## config.mk

```make
export PLATFORM = asap7
export DESIGN_NAME = demux_reg_n
export DESIGN_NICKNAME = d
export VERILOG_FILES = /design/src/rtl/demux_reg_n.sv
export SDC_FILE = /design/constraint.sdc
export NUM_CORES = 1
export LEC_CHECK = 0
export BUFFER_PORTS_ARGS = -buffer_cell BUFx3_ASAP7_75t_R
export CAP_MARGIN = 0
export CORE_MARGIN = 1
export CORE_UTILIZATION = 54
export CORNER = TC
export DETAILED_ROUTE_END_ITERATION = 8
export PLACE_DENSITY_LB_ADDON = 0.05
export SLEW_MARGIN = 20
export SYNTH_ARGS = -nofsm -noshare
export SYNTH_HDL_FRONTEND = slang
export SYNTH_SLANG_ARGS = --single-unit
```

## constraint.sdc

```tcl
# times in ps, capacitances in fF
create_clock -name clk -period 263 [get_ports clk]
set_input_delay 0 -clock clk [delete_from_list [all_inputs] [get_ports clk]]
set_output_delay 0 -clock clk [all_outputs]
set_load 1 [all_outputs]
```

## src/rtl/demux_reg_n.sv

```systemverilog
// demux_reg_n: 1-to-N registered demultiplexer with manual select and auto-scan routing
module demux_reg_n #(
  parameter int W    = 4,
  parameter int N    = 8,
  parameter int SELW = 3,
  parameter bit HOLD = 1
) (
  input  logic            clk,
  input  logic            rst,
  input  logic [W-1:0]    din,
  input  logic [SELW-1:0] sel,
  input  logic            en,
  input  logic            auto,
  output logic [N*W-1:0]  dout,
  output logic [N-1:0]    dvalid,
  output logic [SELW-1:0] cur_ch,
  output logic            wrap,
  output logic            sel_err
);
  logic [SELW-1:0] scan_ptr, ptr_nxt, tgt;
  logic            sel_ok, hit, last;
  // routing target, write qualifier and scan pointer successor
  always_comb begin
    sel_ok  = {1'b0, sel} < (SELW+1)'(N);
    tgt     = auto ? scan_ptr : sel;
    hit     = en && (auto || sel_ok);
    last    = scan_ptr == SELW'(N-1);
    ptr_nxt = last ? '0 : scan_ptr + 1'b1;
  end
  // channel registers, strobes and scan pointer state
  always_ff @(posedge clk or posedge rst)
    if (rst) begin
      dout     <= '0;
      dvalid   <= '0;
      cur_ch   <= '0;
      wrap     <= 1'b0;
      sel_err  <= 1'b0;
      scan_ptr <= '0;
    end else begin
      for (int k = 0; k < N; k++) begin
        dout[k*W +: W] <= (hit && tgt == SELW'(k)) ? din : (HOLD ? dout[k*W +: W] : '0);
        dvalid[k]      <= hit && tgt == SELW'(k);
      end
      cur_ch   <= hit ? tgt : cur_ch;
      wrap     <= en && auto && last;
      sel_err  <= en && !auto && !sel_ok;
      scan_ptr <= (en && auto) ? ptr_nxt : scan_ptr;
    end
endmodule

```

==> results of run 1 <==
logic make-up after synthesis:
group / count (synthesis) / synth area share [%]
XOR/XNOR: 3 / 1.53
AND/OR/NAND/NOR: 48 / 13.7
buffers and inverters: 67 / 10.8
flip-flops: 47 / 56.6
AO/OA/AOI/OAI: 51 / 17.1
other: 2 / 0.278
Yosys cell counts, drive strengths merged:
| master | instances |
|---|---|
| AND2 | 4 |
| AND3 | 3 |
| AND4 | 1 |
| AO21 | 9 |
| AO211 | 1 |
| AO221 | 2 |
| AO32 | 1 |
| AOI21 | 3 |
| BUF | 6 |
| DFFASRHQN | 47 |
| INV | 61 |
| NAND2 | 21 |
| NOR2 | 2 |
| OA21 | 33 |
| OA211 | 2 |
| OR2 | 12 |
| OR3 | 4 |
| OR4 | 1 |
| TIEHI | 1 |
| TIELO | 1 |
| XNOR2 | 3 |
layout by cell type, fill, tap and decap left out, types with 4 or more instances in the layout:
cell type,n
BUFx2,26
AND2x2,4
INVx2,4
OR2x2,12
OA21x2,33
BUFx3,55
INVx1,57
OR3x1,4
AO21x1,9
TIEHIx1,47
NAND2x1,21
DFFASRHQNx1,47
metal layers:
metal	track usage, %	wire, um	vias to the layer above
M7	0	0	-
M6	0	0	0
M5	3.36	32	0
M4	3.49	66	38
M3	15.0	278	141
M2	17.4	203	1202
M1	-	-	853
worst max-delay path, cell delays in order, from the launching register on:
cell	delay, ps
DFFASRHQNx1	71
INVx1	23
NAND2x1	21
AND3x1	49
NAND2x1	43
OA21x2	31
where the power goes:
part	leakage (nW)	internal, mW	switching (mW)
sequential	8.39	0.326	0.0355
combinational	19.5	0.228	0.164
clock	0.853	0.0392	0.0690
total	28.7	0.593	0.269
sequential cells by signal (all words and copies together), names as in the netlist:
signal	count
cur_ch	3
dvalid	8
scan_ptr	3
wrap	1
dout	32
worst paths after layout:
kind,depth (start not counted),start,to,slack (ps)
min reg2reg,1,cur_ch[1]$_DFFE_PP0P_,cur_ch[1]$_DFFE_PP0P_,54
max in group asynchronous,4,rst,wrap$_DFF_PP0_,198
max reg2reg,5,scan_ptr[2]$_DFFE_PP0P_,dout[12]$_DFFE_PP0P_,8
min,5,sel[0],dvalid[0]$_DFF_PP0_,2
min in group asynchronous,4,rst,dout[31]$_DFFE_PP0P_,12
max,5,scan_ptr[2]$_DFFE_PP0P_,dout[12]$_DFFE_PP0P_,8
what timing repair did:
| action | CTS | global route |
|---|---|---|
| hold buffers | 19 | 2 |
| endpoints found under the setup margin | 0 | 3 |
| gates resized for setup | 0 | 1 |
| endpoints found under the hold margin | 87 | 4 |
cell type report:
type | count | area share (%)
inverter | 61 | 6.57
clock inverter | 2 | 0.422
timing repair buffer | 76 | 15.3
tie | 48 | 5.06
tap | 54 | 3.80
multi-input combinational | 102 | 24.5
sequential | 47 | 43.0
clock buffer | 6 | 1.37
metrics by stage:
stage / total power [mW] / worst slack (ps) / std cells / cell area (sq um)
finish: 0.862 / 8.49 / 396 / 41.5
global route: 0.892 / 0.261 / 396 / 41.5
CTS: 0.865 / 5.22 / 394 / 41.3
detailed placement: 0.757 / 12.4 / 367 / 39.2
global placement: 0.753 / 17.6 / 367 / 39.2
floorplan: 0.608 / 26.6 / 264 / 33.5
==> flow_metrics.py, run 1 <==
metrics = {
    "routing": {
        "wl_per_cell_um": 1.47,
        "vias": 2234,
        "dr.pass1.iters": 4,
        "drc": 0,
        "drt-vias-per-instance": 5.64,
        "initialDrtViolationCount": 36,
        "ant_nets": 0,
        "routed_wl_um": 581,
    },
    "power_and_ir_drop": {
        "ir_drop_v": 0.00486,
        "leakage_nw": 28.7,
        "power_density_nw_per_um2": 20800,
    },
    "sta": {
        "tightest_slew_ps": 212,
        "fmax_mhz": 3930,
        "skew_ps": 5.99,
        "setup_tns_ps": 0,
        "finalCritPeriodShare_pct": 96.8,
        "relSlewSlack_pct": 33.9,
        "final_max_slew_viol_count": 0,
        "hold_viol": 0,
        "period_minus_slack_ps": 255,
        "setup_viol": 0,
        "rsz0062_at_grt": "no",
        "whs_ps": 1.70,
    },
    "clock_network": {
        "clk_path_buf_depth": 2,
        "cts_sinks": 47,
        "postCtsSetupRepairBufs": 0,
        "path_clk_slew_ps": 44,
        "cts_root_buf": "BUFx2",
        "cts_tree": "done",
        "cts_buffers": 5,
        "clock_latency_ps": 57,
        "htreeDepth": 2,
    },
    "job": {
        "maxCapViolCount": 0,
    },
    "yosys": {
        "synth_top_cells_by_area": "DFFASRHQNx1 (57%), OA21x2 (11%), INVx1 (8.1%)",
        "syn_inst": 218,
        "ys_ff_latch": 47,
        "post_synth.cell_area_avg_sq_um": 0.144,
        "synth_top_cell_area_share_pct": 56.6,
        "ys.warnings.count": 1,
        "ys_seq_area_share_pct": 56.6,
        "synth_cell_types": 25,
        "yosys.area.top_type": "DFFASRHQNx1",
        "syn_area_sq_um": 31.5,
    },
    "floorplan": {
        "die-area_sq_um": 92.8,
        "rows": 27,
        "coreArea_sq_um": 55.1,
        "die_x_um": 9.63,
        "ios": 56,
        "initial_core_util_pct": 57.1,
        "die_h_um": 9.63,
    },
    "finish": {
        "final_layout_size_suffix_gt1_share_pct": 42.7,
        "fillers": 290,
        "area_delta_synth_final_pct": 31.8,
        "multi_input_area_sq_um": 10.2,
        "register_area_sq_um": 17.8,
        "fin_nets": 352,
        "utilization_pct": 75.3,
        "antennaDiodeCount": 0,
    },
    "global_route": {
        "grt_max_degree": 48,
        "grt_usage_pct": 7.92,
        "grt_pass1_vias": 1988,
        "grt-ovfl-total": 0,
        "grt_pass1_wl_um": 908,
    },
    "critical_path": {
        "cp.required_ps": 305,
        "worstPathArrival_ps": 296,
        "critPathMaxFanout": 11,
        "crit_type": "reg -> reg",
        "worstSetupEndpointType": "flop",
        "cp-start-kind": "flop",
    },
    "placement": {
        "gp_congestion": 0.518,
        "detailed_place_hpwl_um": 414,
        "io_buffers": 54,
    },
    "run_status": {
        "status": "completed",
    },
    "min_path": {
        "hp-class": "in -> reg",
    },
}
Note: power is estimated with default switching activity, not from simulation.
==> inputs of run 2 (changes only) <==
--- a/config.mk
+++ b/config.mk
@@ -11,7 +11,7 @@
 export CORE_UTILIZATION = 54
 export CORNER = TC
 export DETAILED_ROUTE_END_ITERATION = 8
-export PLACE_DENSITY_LB_ADDON = 0.05
+export PLACE_DENSITY_LB_ADDON = 0.3
 export SLEW_MARGIN = 20
 export SYNTH_ARGS = -nofsm -noshare
 export SYNTH_HDL_FRONTEND = slang
==> run 2 against run 1 <==
The flow now finishes with violations (hold timing). Largest power group unchanged. Non-clock buffer count decreased by 1. Flip-flop and latch count unchanged. Maximum frequency decreased by 0.89%. Register-to-register slack got worse by 2 ps. Critical path depth unchanged. Clock power about the same. Die area unchanged. Hold slack got worse by 5.0 ps. First-iteration DRC count increased by 19%. Worst setup slack got worse by 2.3 ps. Combinational power about the same.
==> flow_metrics.py, run 2 (same netlist as run 1, synthesis figures left out) <==
metrics = {
    "critical_path": {
        "critPathLaunch": "scan_ptr[0]$_DFFE_PP0P_",
        "cp.required_ps": 302,
        "cp-start-kind": "flop",
        "worstPathArrival_ps": 296,
        "critPathMaxFanout": 9,
        "crit_type": "reg -> reg",
        "r2r_start": "scan_ptr[0]$_DFFE_PP0P_",
        "worstSetupEndpointType": "flop",
    },
    "floorplan": {
        "die-area_sq_um": 92.8,
        "initial_core_util_pct": 57.1,
        "die_x_um": 9.63,
        "ios": 56,
        "coreArea_sq_um": 55.1,
        "die_h_um": 9.63,
        "rows": 27,
    },
    "power_and_ir_drop": {
        "p_switching_uw": 264,
        "seqPwrFrac_pct": 41.8,
        "power_frac_comb_pct": 45.5,
        "power_density_nw_per_um2": 20900,
        "leakage_nw": 28.6,
        "total_power_uw": 865,
        "p_int_uw": 602,
        "swShare_pct": 30.5,
        "ir_drop_v": 0.00439,
        "clkPwrFrac_pct": 12.7,
    },
    "finish": {
        "top_register": "dout",
        "area_delta_synth_final_pct": 31.6,
        "final_layout_size_suffix_gt1_share_pct": 42.4,
        "final_cell_area_sq_um": 41.4,
        "fin_nets": 351,
        "final_cell_mix": "INVx1 (57), BUFx3 (55), DFFASRHQNx1 (47), TIEHIx1 (47), OA21x2 (33)",
        "fin_cells": 394,
        "antennaDiodeCount": 0,
        "largest_reg_flops": 32,
        "mostFrequentLayoutCell": "INVx1",
        "top_regs": "dout (32), dvalid (8)",
    },
    "sta": {
        "finalCritPeriodShare_pct": 97.6,
        "skew_ps": 5.32,
        "fmax_mhz": 3890,
        "setup_viol": 0,
        "period_minus_slack_ps": 257,
        "final_max_slew_viol_count": 0,
        "setup_tns_ps": 0,
        "whs_ps": -3.27,
        "relSlewSlack_pct": 35.2,
        "setup_ws_ps": 6.20,
        "rsz0062_at_grt": "no",
        "tightest_slew_ps": 207,
        "hold_viol": 6,
    },
    "clock_network": {
        "cts_sinks": 47,
        "cts_root_buf": "BUFx2",
        "htreeDepth": 2,
        "clk_path_buf_depth": 2,
        "clock_latency_ps": 54,
        "path_clk_slew_ps": 39,
        "cts_buffers": 5,
        "cts_tree": "done",
    },
    "global_route": {
        "grt_pass1_wl_um": 954,
        "grt_max_degree": 48,
        "grt_usage_pct": 8.26,
        "grt_pass1_vias": 2048,
        "grt-ovfl-total": 0,
    },
    "placement": {
        "io_buffers": 54,
        "dp.cells": 367,
        "gp_congestion": 0.498,
        "detailed_place_hpwl_um": 426,
        "dp_slack_ps": 15.2,
        "dpl-instance-area_sq_um": 39.2,
    },
    "run_status": {
        "status": "finished, violations left",
        "failed_checks": "hold timing",
    },
    "routing": {
        "vias": 2207,
        "wl_per_cell_um": 1.48,
        "drc": 0,
        "initialDrtViolationCount": 43,
        "routed_wl_um": 585,
        "drt-vias-per-instance": 5.60,
        "dr.pass1.iters": 4,
        "ant_nets": 0,
    },
    "job": {
        "maxCapViolCount": 0,
    },
    "min_path": {
        "hp-class": "in -> async",
    },
}
[run 2: cell count changes in the layout (fill, tap and decap cells not counted), sizes merged]
cell,change
INV,-2
[run 2: per-stage QoR]
step / utilization (%) / hold WS, ps
final: 75.1 / -3.27
after floorplan: - / 10.3
after global routing: 75.1 / 1.77
after detailed placement: 71.1 / 33.6
after CTS: 75.1 / 0.754
after global placement: 71.1 / 33.5
[run 2: per-layer routing]
layer / GRT usage (%) / vias up / wire length [um]
M1: - / 850 / -
M2: 17.3 / 1164 / 190
M3: 17.2 / 159 / 290
M4: 3.44 / 34 / 80
M5: 2.37 / 0 / 24
M6: 0 / 0 / 0
M7: 0 / - / 0
[run 2: worst paths after layout]
check	to	slack [ps]	cells after the start
setup reg to reg	dout[3]$_DFFE_PP0P_	6	5
setup / recovery	dout[3]$_DFFE_PP0P_	6	5
hold / removal	dvalid[6]$_DFF_PP0_	-3	3
min in group clk	dvalid[2]$_DFF_PP0_	2	4
hold reg to reg	cur_ch[1]$_DFFE_PP0P_	55	1
max in group asynchronous	dvalid[7]$_DFF_PP0_	217	3
[run 2: final cells by class]
class | instances | area [sq um]
Inverter | 61 | 2.73
Sequential cell | 47 | 17.8
Timing Repair Buffer | 75 | 6.27
Clock buffer | 7 | 0.744
Multi-Input combinational cell | 102 | 10.2
Tap cell | 54 | 1.57
Tie cell | 48 | 2.10
Fill cell | 294 | 13.7
[run 2: worst max-delay path, stage by stage, from the launching register on]
cell and delay, ps:
DFFASRHQNx1 78, AND3x1 34, AOI21x1 13, OR4x1 68
NAND2x1 22, OA21x2 24
[run 2: power by group through the flow]
stage / logic (mW) / clock network (mW) / registers (mW)
global route: 0.414 / 0.115 / 0.366
finish: 0.394 / 0.110 / 0.362
detailed placement: 0.388 / 0 / 0.370
floorplan: 0.242 / 0 / 0.367
CTS: 0.396 / 0.111 / 0.362
global placement: 0.385 / 0 / 0.367
[run 2: what timing repair did]
item / in CTS / in global routing
setup endpoints to repair: 0 / 4
setup buffers: 0 / 0
endpoints found under the hold margin: 86 / 0
gates resized for setup: 0 / 1
hold buffers: 20 / 0
==> inputs of run 3 (changes only) <==
--- a/config.mk
+++ b/config.mk
@@ -8,7 +8,7 @@
 export BUFFER_PORTS_ARGS = -buffer_cell BUFx3_ASAP7_75t_R
 export CAP_MARGIN = 0
 export CORE_MARGIN = 1
-export CORE_UTILIZATION = 54
+export CORE_UTILIZATION = 49
 export CORNER = TC
 export DETAILED_ROUTE_END_ITERATION = 8
 export PLACE_DENSITY_LB_ADDON = 0.3
==> constraint.sdc (replaced) <==
# times in ps, capacitances in fF
create_clock -name clk -period 210 [get_ports clk]
set_input_delay 0 -clock clk [delete_from_list [all_inputs] [get_ports clk]]
set_output_delay 0 -clock clk [all_outputs]
set_load 1 [all_outputs]
==> run 3 against run 2 <==
The run ends with setup timing unresolved. Final cell count increased by 5.8%. Die area increased by 8.0%. Count of clock-buffer cells in the layout is 1 lower. Sequential power increased by 24%. Flip-flop and latch count is the same. Register-to-register slack got worse by 34 ps. Wire length increased by 3.8%. Via count increased by 3.9%. Power rose by 27%. Worst setup slack worse by 34 ps. Largest power group unchanged.
==> flow_metrics.py, run 3 (same netlist as run 1, synthesis figures left out) <==
metrics = {
    "run_status": {
        "status": "finished, violations left",
        "failed_checks": "setup timing",
    },
    "routing": {
        "vias": 2293,
        "drt-vias-per-instance": 5.50,
        "initialDrtViolationCount": 45,
        "routed_wl_um": 607,
        "wl_per_cell_um": 1.46,
        "dr.pass1.iters": 3,
        "ant_nets": 0,
        "drc": 0,
    },
    "global_route": {
        "grt_max_degree": 31,
        "grt_usage_pct": 7.74,
        "grt-ovfl-total": 0,
        "grt_pass1_wl_um": 996,
        "grt_pass1_vias": 2175,
    },
    "critical_path": {
        "r2r_start": "scan_ptr[0]$_DFFE_PP0P_",
        "critPathMaxFanout": 8,
        "path_cells": "BUFx3 -> AO32x1 -> OA211x2 -> NAND2x1 -> OA21x2",
        "worstPathArrival_ps": 277,
        "cp-start-kind": "flop",
        "cp.required_ps": 250,
        "crit_buf_inv": 1,
        "max_stage_delay_ps": 72,
        "critPathSlowestCell": "DFFASRHQNx1",
        "critPathLaunch": "scan_ptr[0]$_DFFE_PP0P_",
        "critPathTopFamily": "compound AO/OA/AOI/OAI gates",
        "crit_type": "reg -> reg",
        "worstSetupEndpointType": "flop",
    },
    "sta": {
        "setup_tns_ps": -595,
        "hold_viol": 0,
        "finalCritPeriodShare_pct": 113,
        "final_max_slew_viol_count": 0,
        "tightest_slew_ps": 76.4,
        "whs_ps": 3.42,
        "setup_ws_ps": -27.6,
        "skew_ps": 6.20,
        "period_minus_slack_ps": 238,
        "rsz0062_at_grt": "yes",
        "fmax_mhz": 4210,
        "setup_viol": 34,
        "relSlewSlack_pct": 76.1,
    },
    "finish": {
        "top_regs": "dout (32), dvalid (8)",
        "final_cell_mix": "BUFx3 (65), INVx1 (55), DFFASRHQNx1 (47), TIEHIx1 (47), OA21x2 (33)",
        "fin_nets": 370,
        "mostFrequentLayoutCell": "BUFx3",
        "final_layout_size_suffix_gt1_share_pct": 47.9,
        "area_delta_synth_final_pct": 38.5,
        "largest_reg_flops": 32,
        "antennaDiodeCount": 0,
        "fillers": 342,
        "top_register": "dout",
    },
    "clock_network": {
        "clock_latency_ps": 55,
        "clk_path_buf_depth": 2,
        "path_clk_slew_ps": 39,
        "cts_tree": "done",
        "cts_root_buf": "BUFx2",
        "htreeDepth": 2,
        "cts_buffers": 5,
        "cts_sinks": 47,
    },
    "min_path": {
        "worstHoldStart": "sel[0]",
        "hp-class": "in -> reg",
    },
    "floorplan": {
        "ios": 56,
        "die-area_sq_um": 100,
        "rows": 29,
        "coreArea_sq_um": 62.2,
        "die_x_um": 10.0,
        "die_h_um": 10.0,
        "initial_core_util_pct": 50.6,
    },
    "job": {
        "maxCapViolCount": 0,
    },
    "placement": {
        "detailed_place_hpwl_um": 442,
        "io_buffers": 54,
        "gp_congestion": 0.526,
    },
    "power_and_ir_drop": {
        "leakage_nw": 31.6,
        "power_density_nw_per_um2": 25200,
        "ir_drop_v": 0.00514,
    },
}
-- run 3: changes by cell type in the layout (fill, tap and decap cells not counted), moves of 2 or more --
cell,delta
INVx3,+2
NAND2x2,+5
BUFx2,+6
BUFx6f,+4
INVx1,-2
AO221x2,+2
AO221x1,-2
NAND2x1,-5
BUFx3,+10
-- run 3: final cells by class --
class / instances / area (sq um) / area share (%)
Sequential cell: 47 / 17.8 / 40.9
Multi-Input combinational cell: 102 / 10.6 / 24.3
Timing Repair Buffer: 94 / 8.09 / 18.6
Inverter: 61 / 2.77 / 6.36
Tie cell: 48 / 2.10 / 4.82
Tap cell: 58 / 1.69 / 3.88
Clock buffer: 6 / 0.437 / 1.00
Clock inverter: 1 / 0.0729 / 0.167
-- run 3: repair_timing --
item                       4_1_cts  5_1_grt
setup buffers                    2        1
setup endpoints to repair       34       37
hold buffers                    25        0
hold endpoints to repair        57        0
resized for setup                7        6
pin swaps                        4        6
-- run 3: worst paths after layout --
| check | endpoint | slack (ps) | cells past startpoint |
|---|---|---|---|
| worst min register to register | cur_ch[2]$_DFFE_PP0P_ | 55 | 1 |
| worst max-delay path | dout[25]$_DFFE_PP0P_ | -28 | 5 |
| worst min-delay path | dvalid[2]$_DFF_PP0_ | 3 | 4 |
| worst max register to register | dout[25]$_DFFE_PP0P_ | -28 | 5 |
| max in group asynchronous | scan_ptr[2]$_DFFE_PP0P_ | 156 | 6 |
| min in group asynchronous | dout[27]$_DFFE_PP0P_ | 13 | 6 |
-- run 3: layer usage --
| metal | GRT usage [%] | routed length [um] | up-vias |
|---|---|---|---|
| M5 | 2.85 | 27 | 0 |
| M2 | 16.5 | 215 | 1214 |
| M7 | 0 | 0 | - |
| M3 | 15.7 | 298 | 153 |
| M1 | - | - | 888 |
| M4 | 2.82 | 66 | 38 |
| M6 | 0 | 0 | 0 |
-- run 3: power breakdown --
part	internal [mW]	leakage (nW)	total (mW)	switching, mW
sequential	0.408	8.39	0.450	0.0414
combinational	0.317	22.7	0.540	0.222
clock	0.0311	0.486	0.109	0.0779
-- run 3: worst reg2reg max path, stage delays in order (launching register included) --
cell and delay [ps]:
DFFASRHQNx1 72, BUFx3 27, AO32x1 31, OA211x2 51, NAND2x1 18, OA21x2 23
-- run 3: through the flow --
stage | instance area, sq um | power (mW) | setup slack [ps] | instances | utilization (%)
finish | 43.6 | 1.10 | -27.6 | 417 | 70.1
floorplan | 33.7 | 0.764 | -21.2 | 264 | -
CTS | 43.2 | 1.10 | -27.9 | 416 | 69.6
global route | 43.6 | 1.14 | -31.7 | 417 | 70.1
global placement | 40.5 | 0.974 | -16.3 | 382 | 65.2
detailed placement | 40.5 | 0.981 | -20.7 | 382 | 65.2
